### src/rtl/rv_ctrl_pkg.sv
// Shared decode definitions for the ID control stage: opcodes, ALU codes and the control bundle.
package rv_ctrl_pkg;

    localparam int unsigned XLEN  = 32;
    localparam int unsigned REG_W = 5;
    localparam int unsigned ALU_W = 5;

    localparam logic [6:0] OPC_LOAD   = 7'b0000011;
    localparam logic [6:0] OPC_STORE  = 7'b0100011;
    localparam logic [6:0] OPC_LUI    = 7'b0110111;
    localparam logic [6:0] OPC_AUIPC  = 7'b0010111;
    localparam logic [6:0] OPC_JAL    = 7'b1101111;
    localparam logic [6:0] OPC_JALR   = 7'b1100111;
    localparam logic [6:0] OPC_BRANCH = 7'b1100011;
    localparam logic [6:0] OPC_OP_IMM = 7'b0010011;
    localparam logic [6:0] OPC_OP     = 7'b0110011;

    localparam logic [6:0] F7_BASE   = 7'b0000000;
    localparam logic [6:0] F7_ALT    = 7'b0100000;
    localparam logic [6:0] F7_MULDIV = 7'b0000001;

    localparam logic [3:0] ALU_ADD   = 4'b0000;
    localparam logic [3:0] ALU_SUB   = 4'b0011;
    localparam logic [3:0] ALU_AND   = 4'b0100;
    localparam logic [3:0] ALU_OR    = 4'b0101;
    localparam logic [3:0] ALU_XOR   = 4'b0110;
    localparam logic [3:0] ALU_COMP  = 4'b1000;
    localparam logic [3:0] ALU_UCOMP = 4'b1001;
    localparam logic [3:0] ALU_SLL   = 4'b1100;
    localparam logic [3:0] ALU_SRL   = 4'b1101;
    localparam logic [3:0] ALU_SRA   = 4'b1110;

    typedef struct packed {
        logic             mem_read;
        logic             mem_write;
        logic             mem_to_reg;
        logic             reg_write;
        logic             alu_src;
        logic             lui;
        logic             auipc;
        logic             jal;
        logic             jalr;
        logic             b_type;
        logic             beq;
        logic             bne;
        logic             blt;
        logic             bge;
        logic             bltu;
        logic             bgeu;
        logic [2:0]       rw_type;
        logic [ALU_W-1:0] alu_ctl;
        logic             illegal;
    } ctrl_t;

    // Base-ISA ALU op for register/immediate arithmetic; alt selects SUB/SRA.
    function automatic logic [3:0] alu_base(input logic [2:0] func3, input logic alt);
        logic [3:0] op;
        case (func3)
            3'b000:  op = alt ? ALU_SUB : ALU_ADD;
            3'b001:  op = ALU_SLL;
            3'b010:  op = ALU_COMP;
            3'b011:  op = ALU_UCOMP;
            3'b100:  op = ALU_XOR;
            3'b101:  op = alt ? ALU_SRA : ALU_SRL;
            3'b110:  op = ALU_OR;
            default: op = ALU_AND;
        endcase
        return op;
    endfunction

endpackage

### src/rtl/id_decode.sv
// Combinational RV32I(+M) decoder producing the control bundle and source-register usage.
module id_decode
    import rv_ctrl_pkg::*;
#(
    parameter bit M_EXT = 1'b1
) (
    input  logic [XLEN-1:0] instr,
    output ctrl_t           ctrl,
    output logic            uses_rs1,
    output logic            uses_rs2
);

    logic [6:0] opcode;
    logic [2:0] func3;
    logic [6:0] func7;
    logic       bad;
    logic       unused_fields;

    assign opcode        = instr[6:0];
    assign func3         = instr[14:12];
    assign func7         = instr[31:25];
    assign unused_fields = ^instr[24:7];

    always_comb begin
        ctrl          = '0;
        uses_rs1      = 1'b0;
        uses_rs2      = 1'b0;
        bad           = 1'b0;
        ctrl.rw_type  = func3;
        ctrl.alu_ctl  = {1'b0, ALU_ADD};
        case (opcode)
            OPC_LOAD: begin
                ctrl.mem_read   = 1'b1;
                ctrl.mem_to_reg = 1'b1;
                ctrl.reg_write  = 1'b1;
                ctrl.alu_src    = 1'b1;
                uses_rs1        = 1'b1;
                bad             = (func3 == 3'b011) || (func3 == 3'b110) || (func3 == 3'b111);
            end
            OPC_STORE: begin
                ctrl.mem_write = 1'b1;
                ctrl.alu_src   = 1'b1;
                uses_rs1       = 1'b1;
                uses_rs2       = 1'b1;
                bad            = (func3 >= 3'b011);
            end
            OPC_LUI: begin
                ctrl.reg_write = 1'b1;
                ctrl.lui       = 1'b1;
            end
            OPC_AUIPC: begin
                ctrl.reg_write = 1'b1;
                ctrl.auipc     = 1'b1;
                ctrl.alu_src   = 1'b1;
            end
            OPC_JAL: begin
                ctrl.reg_write = 1'b1;
                ctrl.jal       = 1'b1;
            end
            OPC_JALR: begin
                ctrl.reg_write = 1'b1;
                ctrl.jalr      = 1'b1;
                ctrl.alu_src   = 1'b1;
                uses_rs1       = 1'b1;
            end
            OPC_BRANCH: begin
                ctrl.b_type = 1'b1;
                uses_rs1    = 1'b1;
                uses_rs2    = 1'b1;
                case (func3)
                    3'b000:  begin ctrl.beq  = 1'b1; ctrl.alu_ctl = {1'b0, ALU_SUB};   end
                    3'b001:  begin ctrl.bne  = 1'b1; ctrl.alu_ctl = {1'b0, ALU_SUB};   end
                    3'b100:  begin ctrl.blt  = 1'b1; ctrl.alu_ctl = {1'b0, ALU_COMP};  end
                    3'b101:  begin ctrl.bge  = 1'b1; ctrl.alu_ctl = {1'b0, ALU_COMP};  end
                    3'b110:  begin ctrl.bltu = 1'b1; ctrl.alu_ctl = {1'b0, ALU_UCOMP}; end
                    3'b111:  begin ctrl.bgeu = 1'b1; ctrl.alu_ctl = {1'b0, ALU_UCOMP}; end
                    default: bad = 1'b1;
                endcase
            end
            OPC_OP_IMM: begin
                ctrl.reg_write = 1'b1;
                ctrl.alu_src   = 1'b1;
                uses_rs1       = 1'b1;
                // Upper immediate bits only select SRAI; for other ops they are plain immediate.
                ctrl.alu_ctl   = {1'b0, alu_base(func3, (func3 == 3'b101) && (func7 == F7_ALT))};
                if (func3 == 3'b001) begin
                    bad = (func7 != F7_BASE);
                end else if (func3 == 3'b101) begin
                    bad = (func7 != F7_BASE) && (func7 != F7_ALT);
                end
            end
            OPC_OP: begin
                ctrl.reg_write = 1'b1;
                uses_rs1       = 1'b1;
                uses_rs2       = 1'b1;
                if (func7 == F7_BASE) begin
                    ctrl.alu_ctl = {1'b0, alu_base(func3, 1'b0)};
                end else if ((func7 == F7_ALT) && ((func3 == 3'b000) || (func3 == 3'b101))) begin
                    ctrl.alu_ctl = {1'b0, alu_base(func3, 1'b1)};
                end else if (M_EXT && (func7 == F7_MULDIV)) begin
                    ctrl.alu_ctl = {2'b10, func3};
                end else begin
                    bad = 1'b1;
                end
            end
            default: bad = 1'b1;
        endcase
        // Illegal entries carry no side effects, only the flag.
        if (bad) begin
            ctrl         = '0;
            ctrl.illegal = 1'b1;
        end
    end

endmodule

### src/rtl/id_ctrl_stage.sv
// Decode pipeline stage: one-entry register with valid/ready handshake, load-use interlock and flush.
module id_ctrl_stage
    import rv_ctrl_pkg::*;
#(
    parameter bit M_EXT     = 1'b1,
    parameter bit HAZARD_EN = 1'b1
) (
    input  logic             clk,
    input  logic             rst_n,
    input  logic             flush,
    input  logic             in_valid,
    output logic             in_ready,
    input  logic [XLEN-1:0]  instr,
    output logic             out_valid,
    input  logic             out_ready,
    output ctrl_t            out_ctrl,
    output logic [REG_W-1:0] out_rs1,
    output logic [REG_W-1:0] out_rs2,
    output logic [REG_W-1:0] out_rd
);

    ctrl_t            dec_ctrl;
    logic             uses_rs1;
    logic             uses_rs2;
    logic             hazard;
    logic             load;
    logic [REG_W-1:0] rs1;
    logic [REG_W-1:0] rs2;
    logic [REG_W-1:0] rd;

    assign rs1 = instr[19:15];
    assign rs2 = instr[24:20];
    assign rd  = instr[11:7];

    id_decode #(
        .M_EXT (M_EXT)
    ) u_decode (
        .instr    (instr),
        .ctrl     (dec_ctrl),
        .uses_rs1 (uses_rs1),
        .uses_rs2 (uses_rs2)
    );

    // Load-use interlock: the held load's result is not ready for a dependent consumer.
    always_comb begin
        hazard = 1'b0;
        if (HAZARD_EN) begin
            hazard = in_valid && out_valid && out_ctrl.mem_read && (out_rd != '0) &&
                     ((uses_rs1 && (rs1 == out_rd)) || (uses_rs2 && (rs2 == out_rd)));
        end
    end

    assign in_ready = (~out_valid | out_ready) & ~hazard & ~flush;
    assign load     = in_valid & in_ready;

    always_ff @(posedge clk or negedge rst_n) begin
        if (!rst_n) begin
            out_valid <= 1'b0;
            out_ctrl  <= '0;
            out_rs1   <= '0;
            out_rs2   <= '0;
            out_rd    <= '0;
        end else if (flush) begin
            out_valid <= 1'b0;
            out_ctrl  <= '0;
            out_rs1   <= '0;
            out_rs2   <= '0;
            out_rd    <= '0;
        end else if (load) begin
            out_valid <= 1'b1;
            out_ctrl  <= dec_ctrl;
            out_rs1   <= rs1;
            out_rs2   <= rs2;
            out_rd    <= rd;
        end else if (~out_valid | out_ready) begin
            // Drained or interlocked: insert an empty slot.
            out_valid <= 1'b0;
            out_ctrl  <= '0;
            out_rs1   <= '0;
            out_rs2   <= '0;
            out_rd    <= '0;
        end
    end

endmodule

### config.mk
export PLATFORM = asap7
export DESIGN_NAME = id_ctrl_stage
export DESIGN_NICKNAME = d
export VERILOG_FILES = /design/src/rtl/rv_ctrl_pkg.sv /design/src/rtl/id_decode.sv /design/src/rtl/id_ctrl_stage.sv
export SDC_FILE = /design/constraint.sdc
export NUM_CORES = 1
export LEC_CHECK = 0
export BUFFER_PORTS_ARGS = -buffer_cell BUFx2_ASAP7_75t_R
export CORE_MARGIN = 2
export CORE_UTILIZATION = 58
export CORNER = TC
export CTS_CLUSTER_DIAMETER = 15
export DETAILED_ROUTE_END_ITERATION = 16
export PLACE_DENSITY_LB_ADDON = 0.2
export SYNTH_ARGS = -nofsm -noshare
export SYNTH_HDL_FRONTEND = slang
export SYNTH_HIERARCHICAL = 1
export SYNTH_MINIMUM_KEEP_SIZE = 0
export SYNTH_SLANG_ARGS = --single-unit
### constraint.sdc
# times in ps, capacitances in fF
create_clock -name clk -period 1180 [get_ports clk]
set_input_delay 295 -clock clk [delete_from_list [all_inputs] [get_ports clk]]
set_output_delay 295 -clock clk [all_outputs]
set_load 2 [all_outputs]
==> results of run 1 <==
==> cell usage in the layout (no fill, tap or decap), types with 2 or more instances in the layout <==
master and count:
OR5x1 2, NAND2x1 6, BUFx2 84, NOR2x1 6, OR3x1 9, OA21x2 6, AND3x2 2, TIEHIx1 41
AND4x2 3, XOR2x2 9, OR2x2 3, AND5x1 5, AO22x2 40, AND4x1 6, OA211x2 7, INVx1 55
OR2x4 2, OR4x1 2, AND3x1 9, AOI22x1 2, AND2x2 14, AO21x1 9, DFFASRHQNx1 41
==> per-layer routing <==
layer	track usage [%]	part of all wire [%]
M2	15.4	36
M3	12.1	43
M4	3.21	13
M5	3.44	8.0
M6	0	0
M7	0	0
==> cell type report <==
type,count,area share (%)
Multi-Input combinational cell,150,38.6
Timing Repair Buffer,78,12.5
Clock inverter,1,0.161
Tie cell,41,3.95
Sequential cell,41,34.3
Inverter,56,5.43
Tap cell,58,3.73
Clock buffer,7,1.35
==> worst max-delay path by stage <==
stage          slack (ps)  endpoint     start  cells past startpoint
2_1_floorplan         351  in_ready  instr[1]                      9
3_3_place_gp          305  in_ready  instr[4]                     11
3_5_place_dp          299  in_ready  instr[4]                     11
4_1_cts               299  in_ready  instr[4]                     11
5_1_grt               292  in_ready  instr[4]                     11
6_report              300  in_ready  instr[4]                     11
==> Yosys cell counts, drive strengths merged, types with 5 or more instances <==
master     instances
INV               56
DFFASRHQN         41
AO22              40
BUF               16
AND2              14
AND3              11
AND4               9
AO21               9
OR3                9
XOR2               9
OA211              7
NAND2              6
NOR2               6
OA21               6
AND5               5
OR2                5
==> through the flow <==
step | setup slack [ps] | hold WS (ps) | instance area [um2] | std cells
after floorplan | 351 | 77.9 | 38.9 | 304
after global placement | 305 | 69.9 | 44.7 | 424
after detailed placement | 299 | 70.1 | 44.7 | 424
after CTS | 299 | 68.1 | 45.4 | 432
after global routing | 292 | 69.5 | 45.4 | 432
final | 300 | 68.2 | 45.4 | 432
==> cell families after synthesis <==
| logic type | Yosys count | synth area share [%] |
|---|---|---|
| AOI/OAI and AO/OA | 71 | 25.2 |
| DFF | 41 | 41.9 |
| buffers and inverters | 72 | 10.8 |
| and+or+nand+nor | 70 | 18.0 |
| xor gates and xnor gates | 9 | 3.89 |
| other | 1 | 0.118 |
==> power by group <==
group | switching [W] | internal [W] | leakage (nW) | total (W)
clock | 0.0000133 | 0.00000834 | 0.725 | 0.0000216
combinational | 0.00000832 | 0.00000609 | 27.3 | 0.0000144
sequential | 0.000000584 | 0.0000245 | 5.94 | 0.0000251
total | 0.0000222 | 0.0000389 | 34.0 | 0.0000611
==> registers in the layout, summed over array words and instances, names as in the netlist <==
register and flops:
out_ctrl 25, out_rd 5, out_rs1 5, out_rs2 5
out_valid 1
==> worst register-to-register path: cells and delay by family, from the launching register on <==
| kind | cells | stage delay, ps |
|---|---|---|
| compound gates | 3 | 153 |
| simple gates | 1 | 35 |
| flops | 1 | 82 |
| xor+xnor | 1 | 43 |
==> impl_metrics.tcl, run 1 <==
set metrics [dict create \
    seqCellArea_um2 15.5 \
    start_util_pct 59.7 \
    vias 2885 \
    critPathRequiredTime_ps 885 \
    cts_sinks 41 \
    ys_seq_area_share_pct 41.9 \
    slew_headroom_pct 13.8 \
    drt_pass1_iterations 4 \
    arrival_ps 585 \
    leakagePower_nw 34.0 \
    syn-cell-area_um2 37.1 \
    reg2regPathDepth 5 \
    drt-initial-drc-count 84 \
    fin_crit_sh_pct 74.6 \
    power_density_nw_per_um2 1350 \
    r2r-end "out_ctrl[8]" \
    wl_m3_um 360 \
    rr_startpoint "out_rd[2]" \
    yosys.area.top_type_share_pct 41.9 \
    yosys_warnings 33 \
    place_hpwl_um 664 \
    final_util_pct 73.0 \
    dieArea_um2 144 \
    overflow 0 \
    critPathKind "input pin to output port" \
    status "finished clean" \
    fillers 339 \
    ir_worst_vdd_v 0.000617 \
    grt_pass1_vias 2649 \
    worstMarginPinSlew_ps 276 \
    wl_per_cell_um 1.95 \
    holdPathEnd "out_ctrl[21]" \
    avgViaCountPerCell 6.68 \
    yosysTopAreaCell "DFFASRHQNx1" \
    hp-class "flip-flop to flip-flop" \
    max_stage_delay_ps 54 \
    ys.flop_type "DFFASRHQNx1" \
    finalCriticalPeriod_ps 880 \
    dieWidth_um 12.0 \
    grt_max_degree 42 \
    insertion_delay_ps 54 \
    final_nets 410 \
    ctsHoldBuffers 0 \
    path_cells "BUFx2 > INVx1 > AND5x1 > AND2x2 > OR3x1 > OA21x2 > AND4x1 > AOI22x1 > OR2x4 > AND2x2 > BUFx2" \
    clock.fmax_mhz 1140 \
    cp_slowest_cell "AND5x1" \
    reg2reg_slack_ps 865 \
    holdCritStartpoint "out_ctrl[21]" \
    setup_violations 0 \
    cts_tree "done" \
    fp.dieH_um 12.0 \
    clk_pin_slew_ps 36 \
    area_delta_synth_final_pct 22.2 \
    synthTopCellsByArea "DFFASRHQNx1 (42%), AO22x2 (16%), INVx1 (6.5%)" \
    holdPathStages 2 \
    cap_violations 0 \
    post-cts-setup-buffers 0 \
    diodes 0 \
    clockRootBuffer "BUFx2" \
    synth_cells 264 \
    track_usage_pct 6.91 \
    clock-skew-final_ps 5.27 \
    cts_made_buffers 5 \
    core_um2 62.2 \
    hold_viol 0 \
    port_buffers 78 \
    h-tree-depth 2 \
    ys_ff_latch 41 \
    setup_tns_ps 0 \
    wl_m2_um 305 \
    endpoint_kind "output port" \
    clockBufferDepth 2 \
    multi_input_area_um2 17.5 \
    grt_pass1_wl_mm 1.33 \
    io_pins 79 \
    ant_nets 0 \
    path_buf_inv 3 \
    place_congestion 0.541 \
    start_kind "input pin" \
    drc_errors 0 \
    synthDistinctLibCells 34 \
    cts_resized 0 \
    async_flop_share_pct 100 \
    slew_violations 0 \
    drive_gt1_share_pct 46.8 \
    rows 29 \
    drt_wl_total_um 841 \
    critPathTopFamily "simple AND/OR/NAND/NOR gates" \
    syn_area_per_cell_um2 0.141 \
    power.total_w 0.0000611 \
    rsz0062_at_grt "false" \
    cp_max_fo 7 \
    m4WireLength_um 107 \
]
(Power assumes the default switching activity.)
==> run 2, diff against run 1 <==
--- a/config.mk
+++ b/config.mk
@@ -5,9 +5,10 @@
 export SDC_FILE = /design/constraint.sdc
 export NUM_CORES = 1
 export LEC_CHECK = 0
+export ABC_AREA = 1
 export BUFFER_PORTS_ARGS = -buffer_cell BUFx2_ASAP7_75t_R
 export CORE_MARGIN = 2
-export CORE_UTILIZATION = 58
+export CORE_UTILIZATION = 56
 export CORNER = TC
 export CTS_CLUSTER_DIAMETER = 15
 export DETAILED_ROUTE_END_ITERATION = 16
==> constraint.sdc (replaced) <==
# times in ps, capacitances in fF
create_clock -name clk -period 840 [get_ports clk]
set_input_delay 210 -clock clk [delete_from_list [all_inputs] [get_ports clk]]
set_output_delay 210 -clock clk [all_outputs]
set_load 2 [all_outputs]
==> run 2 against run 1 <==
Non-clock buffer count did not move. Power increased by 52%. Core utilization decreased by 3.9 points. Via count up 13%. Sequential power up 41%. Largest cell class unchanged. Sequential share of layout area shrank 6.7 points. Sequential cell count is the same. Clock power is 41% higher. Clock-buffer cell count did not move. Die area increased by 23%.
==> impl_metrics.tcl, run 2 <==
set metrics [dict create \
    status "finished clean" \
    yosys.area.top_type_share_pct 32.2 \
    syn-cell-area_um2 48.2 \
    path_depth 12 \
    dp_slack_ps 133 \
    insertion_delay_ps 53 \
    drive_gt1_share_pct 26.3 \
    p_clk_share_pct 32.7 \
    final_util_pct 69.0 \
    critPathRequiredTime_ps 630 \
    fp.dieH_um 13.3 \
    p_seq_share_pct 37.9 \
    yosys_warnings 33 \
    leakagePower_nw 40.3 \
    area_delta_synth_final_pct 17.1 \
    path_buf_inv 4 \
    wl_m3_um 444 \
    clock.fmax_mhz 1410 \
    grt_pass1_wl_mm 1.53 \
    arrival_ps 498 \
    synthTopCellsByArea "DFFASRHQNx1 (32%), NAND2x1 (13%), OAI21x1 (11%)" \
    cp_max_fo 4 \
    drt_wl_total_um 922 \
    critPathKind "input pin to output port" \
    fin_ws_ps 132 \
    cts_sinks 41 \
    h-tree-depth 2 \
    drc_errors 0 \
    max_stage_delay_ps 42 \
    overflow 0 \
    slew_headroom_pct 25.1 \
    hp-class "flip-flop to flip-flop" \
    port_buffers 78 \
    dieWidth_um 13.3 \
    regMostFlops "out_ctrl" \
    cts_tree "done" \
    track_usage_pct 6.52 \
    endpoint_kind "output port" \
    ys.flop_type "DFFASRHQNx1" \
    slew_violations 0 \
    hold_viol 0 \
    switching_power_w 0.0000375 \
    setup_tns_ps 0 \
    async_flop_share_pct 100 \
    comb_power_share_pct 29.4 \
    cap_violations 0 \
    wl_m2_um 350 \
    start_util_pct 59.0 \
    place_congestion 0.530 \
    synth_cells 398 \
    avgViaCountPerCell 5.69 \
    dieArea_um2 176 \
    ant_nets 0 \
    wl_per_cell_um 1.60 \
    vias 3273 \
    drt-initial-drc-count 74 \
    path_cells "BUFx2 > INVx4 > NAND2x1 > NOR2x1 > INVx1 > NOR2x1 > OR4x1 > NAND2x1 > NOR3x1 > OAI21x1 > AND2x2 > BUFx2" \
    synthDistinctLibCells 31 \
    clock-skew-final_ps 4.50 \
    cp_slowest_cell "OR4x1" \
    cts_made_buffers 5 \
    rows 33 \
    internal_power_w 0.0000555 \
    ctsHoldBuffers 0 \
    core_um2 81.8 \
    final_nets 545 \
    m4WireLength_um 82 \
    holdPathStages 3 \
    grt_max_degree 42 \
    place_hpwl_um 758 \
    power_density_nw_per_um2 1650 \
    worstMarginPinSlew_ps 240 \
    clockRootBuffer "BUFx2" \
    syn_area_per_cell_um2 0.121 \
    synth_most_common_cell "INVx1" \
    reg2regPathDepth 6 \
    final_cell_mix "INVx1 (101), BUFx2 (84), NAND2x1 (70)" \
    start_kind "input pin" \
    cts_resized 0 \
    ir_worst_vdd_v 0.000542 \
    yosysTopAreaCell "DFFASRHQNx1" \
    layout_commonest_cell "INVx1" \
    finalCriticalPeriod_ps 708 \
    fin_crit_sh_pct 84.2 \
    setup_violations 0 \
    io_pins 79 \
    ys_ff_latch 41 \
    clockBufferDepth 2 \
    swShare_pct 40.3 \
    critPathTopFamily "simple AND/OR/NAND/NOR gates" \
    rsz0062_at_grt "false" \
    largest_reg_flops 25 \
    diodes 0 \
    ys_seq_area_share_pct 32.2 \
    post-cts-setup-buffers 0 \
    clk_pin_slew_ps 37 \
    synth_top_cells_by_count "INVx1 (101), NAND2x1 (70), OAI21x1 (47)" \
    grt_pass1_vias 3149 \
    drt_pass1_iterations 3 \
]
==> run 2: tightest hold or removal path, stage by stage, from the launching register on <==
cell,delay [ps]
DFFASRHQNx1,57
INVx1,11
NAND2x1,14
OAI21x1,8
==> run 2: cells by family after synthesis <==
group,after synthesis,share of synthesized area [%]
other cells,1,0.0907
flops,41,32.2
simple gates,166,36.8
buf+inv,123,14.0
compound gates,57,13.6
xor+xnor,10,3.33
==> run 2: worst paths after layout <==
check / start / to / slack [ps]
max: instr[6] / in_ready / 132
min: out_rs2[2] / out_rs2[2] / 69
max reg2reg: out_rd[4] / out_ctrl[8] / 518
min reg2reg: out_rs2[2] / out_rs2[2] / 69
max in group asynchronous: rst_n / out_ctrl[0] / 614
min in group asynchronous: rst_n / out_ctrl[13] / 179
==> run 2: routing by layer <==
metal / track usage [%] / part of all wire, % / vias up
M1: - / - / 1346
M2: 14.7 / 38 / 1723
M3: 13.1 / 48 / 163
M4: 1.88 / 8.9 / 41
M5: 2.13 / 4.8 / 0
M6: 0 / 0 / 0
M7: 0 / 0 / -
==> run 2: area by class of cell <==
class | instances | area (um2)
clock buffers | 7 | 0.612
clock inverters | 1 | 0.0729
fillers | 520 | 25.3
inverters | 108 | 4.94
multi-input cells | 233 | 25.9
flip-flops and latches | 41 | 15.5
well taps | 66 | 1.92
tie cells | 41 | 1.79
repair buffers | 78 | 5.69
==> run 2: power groups by stage <==
| stage | Combinational, W | Clock, W | Sequential, W |
|---|---|---|---|
| floorplan | 0.0000209 | 0 | 0.0000364 |
| global placement | 0.0000272 | 0 | 0.0000366 |
| detailed placement | 0.0000274 | 0 | 0.0000366 |
| CTS | 0.0000275 | 0.0000308 | 0.0000353 |
| global route | 0.0000289 | 0.0000323 | 0.0000354 |
| finish | 0.0000273 | 0.0000304 | 0.0000353 |
==> run 2: per-stage QoR <==
stage               cell area, um2  hold WS (ps)  std cells  power (W)
finish                        56.5          69.1        575  0.0000930
global route                  56.5          72.7        575  0.0000966
CTS                           56.5          69.7        575  0.0000936
detailed placement            55.8          71.6        567  0.0000640
global placement              55.8          71.3        567  0.0000637
floorplan                     50.0          79.1        438  0.0000574
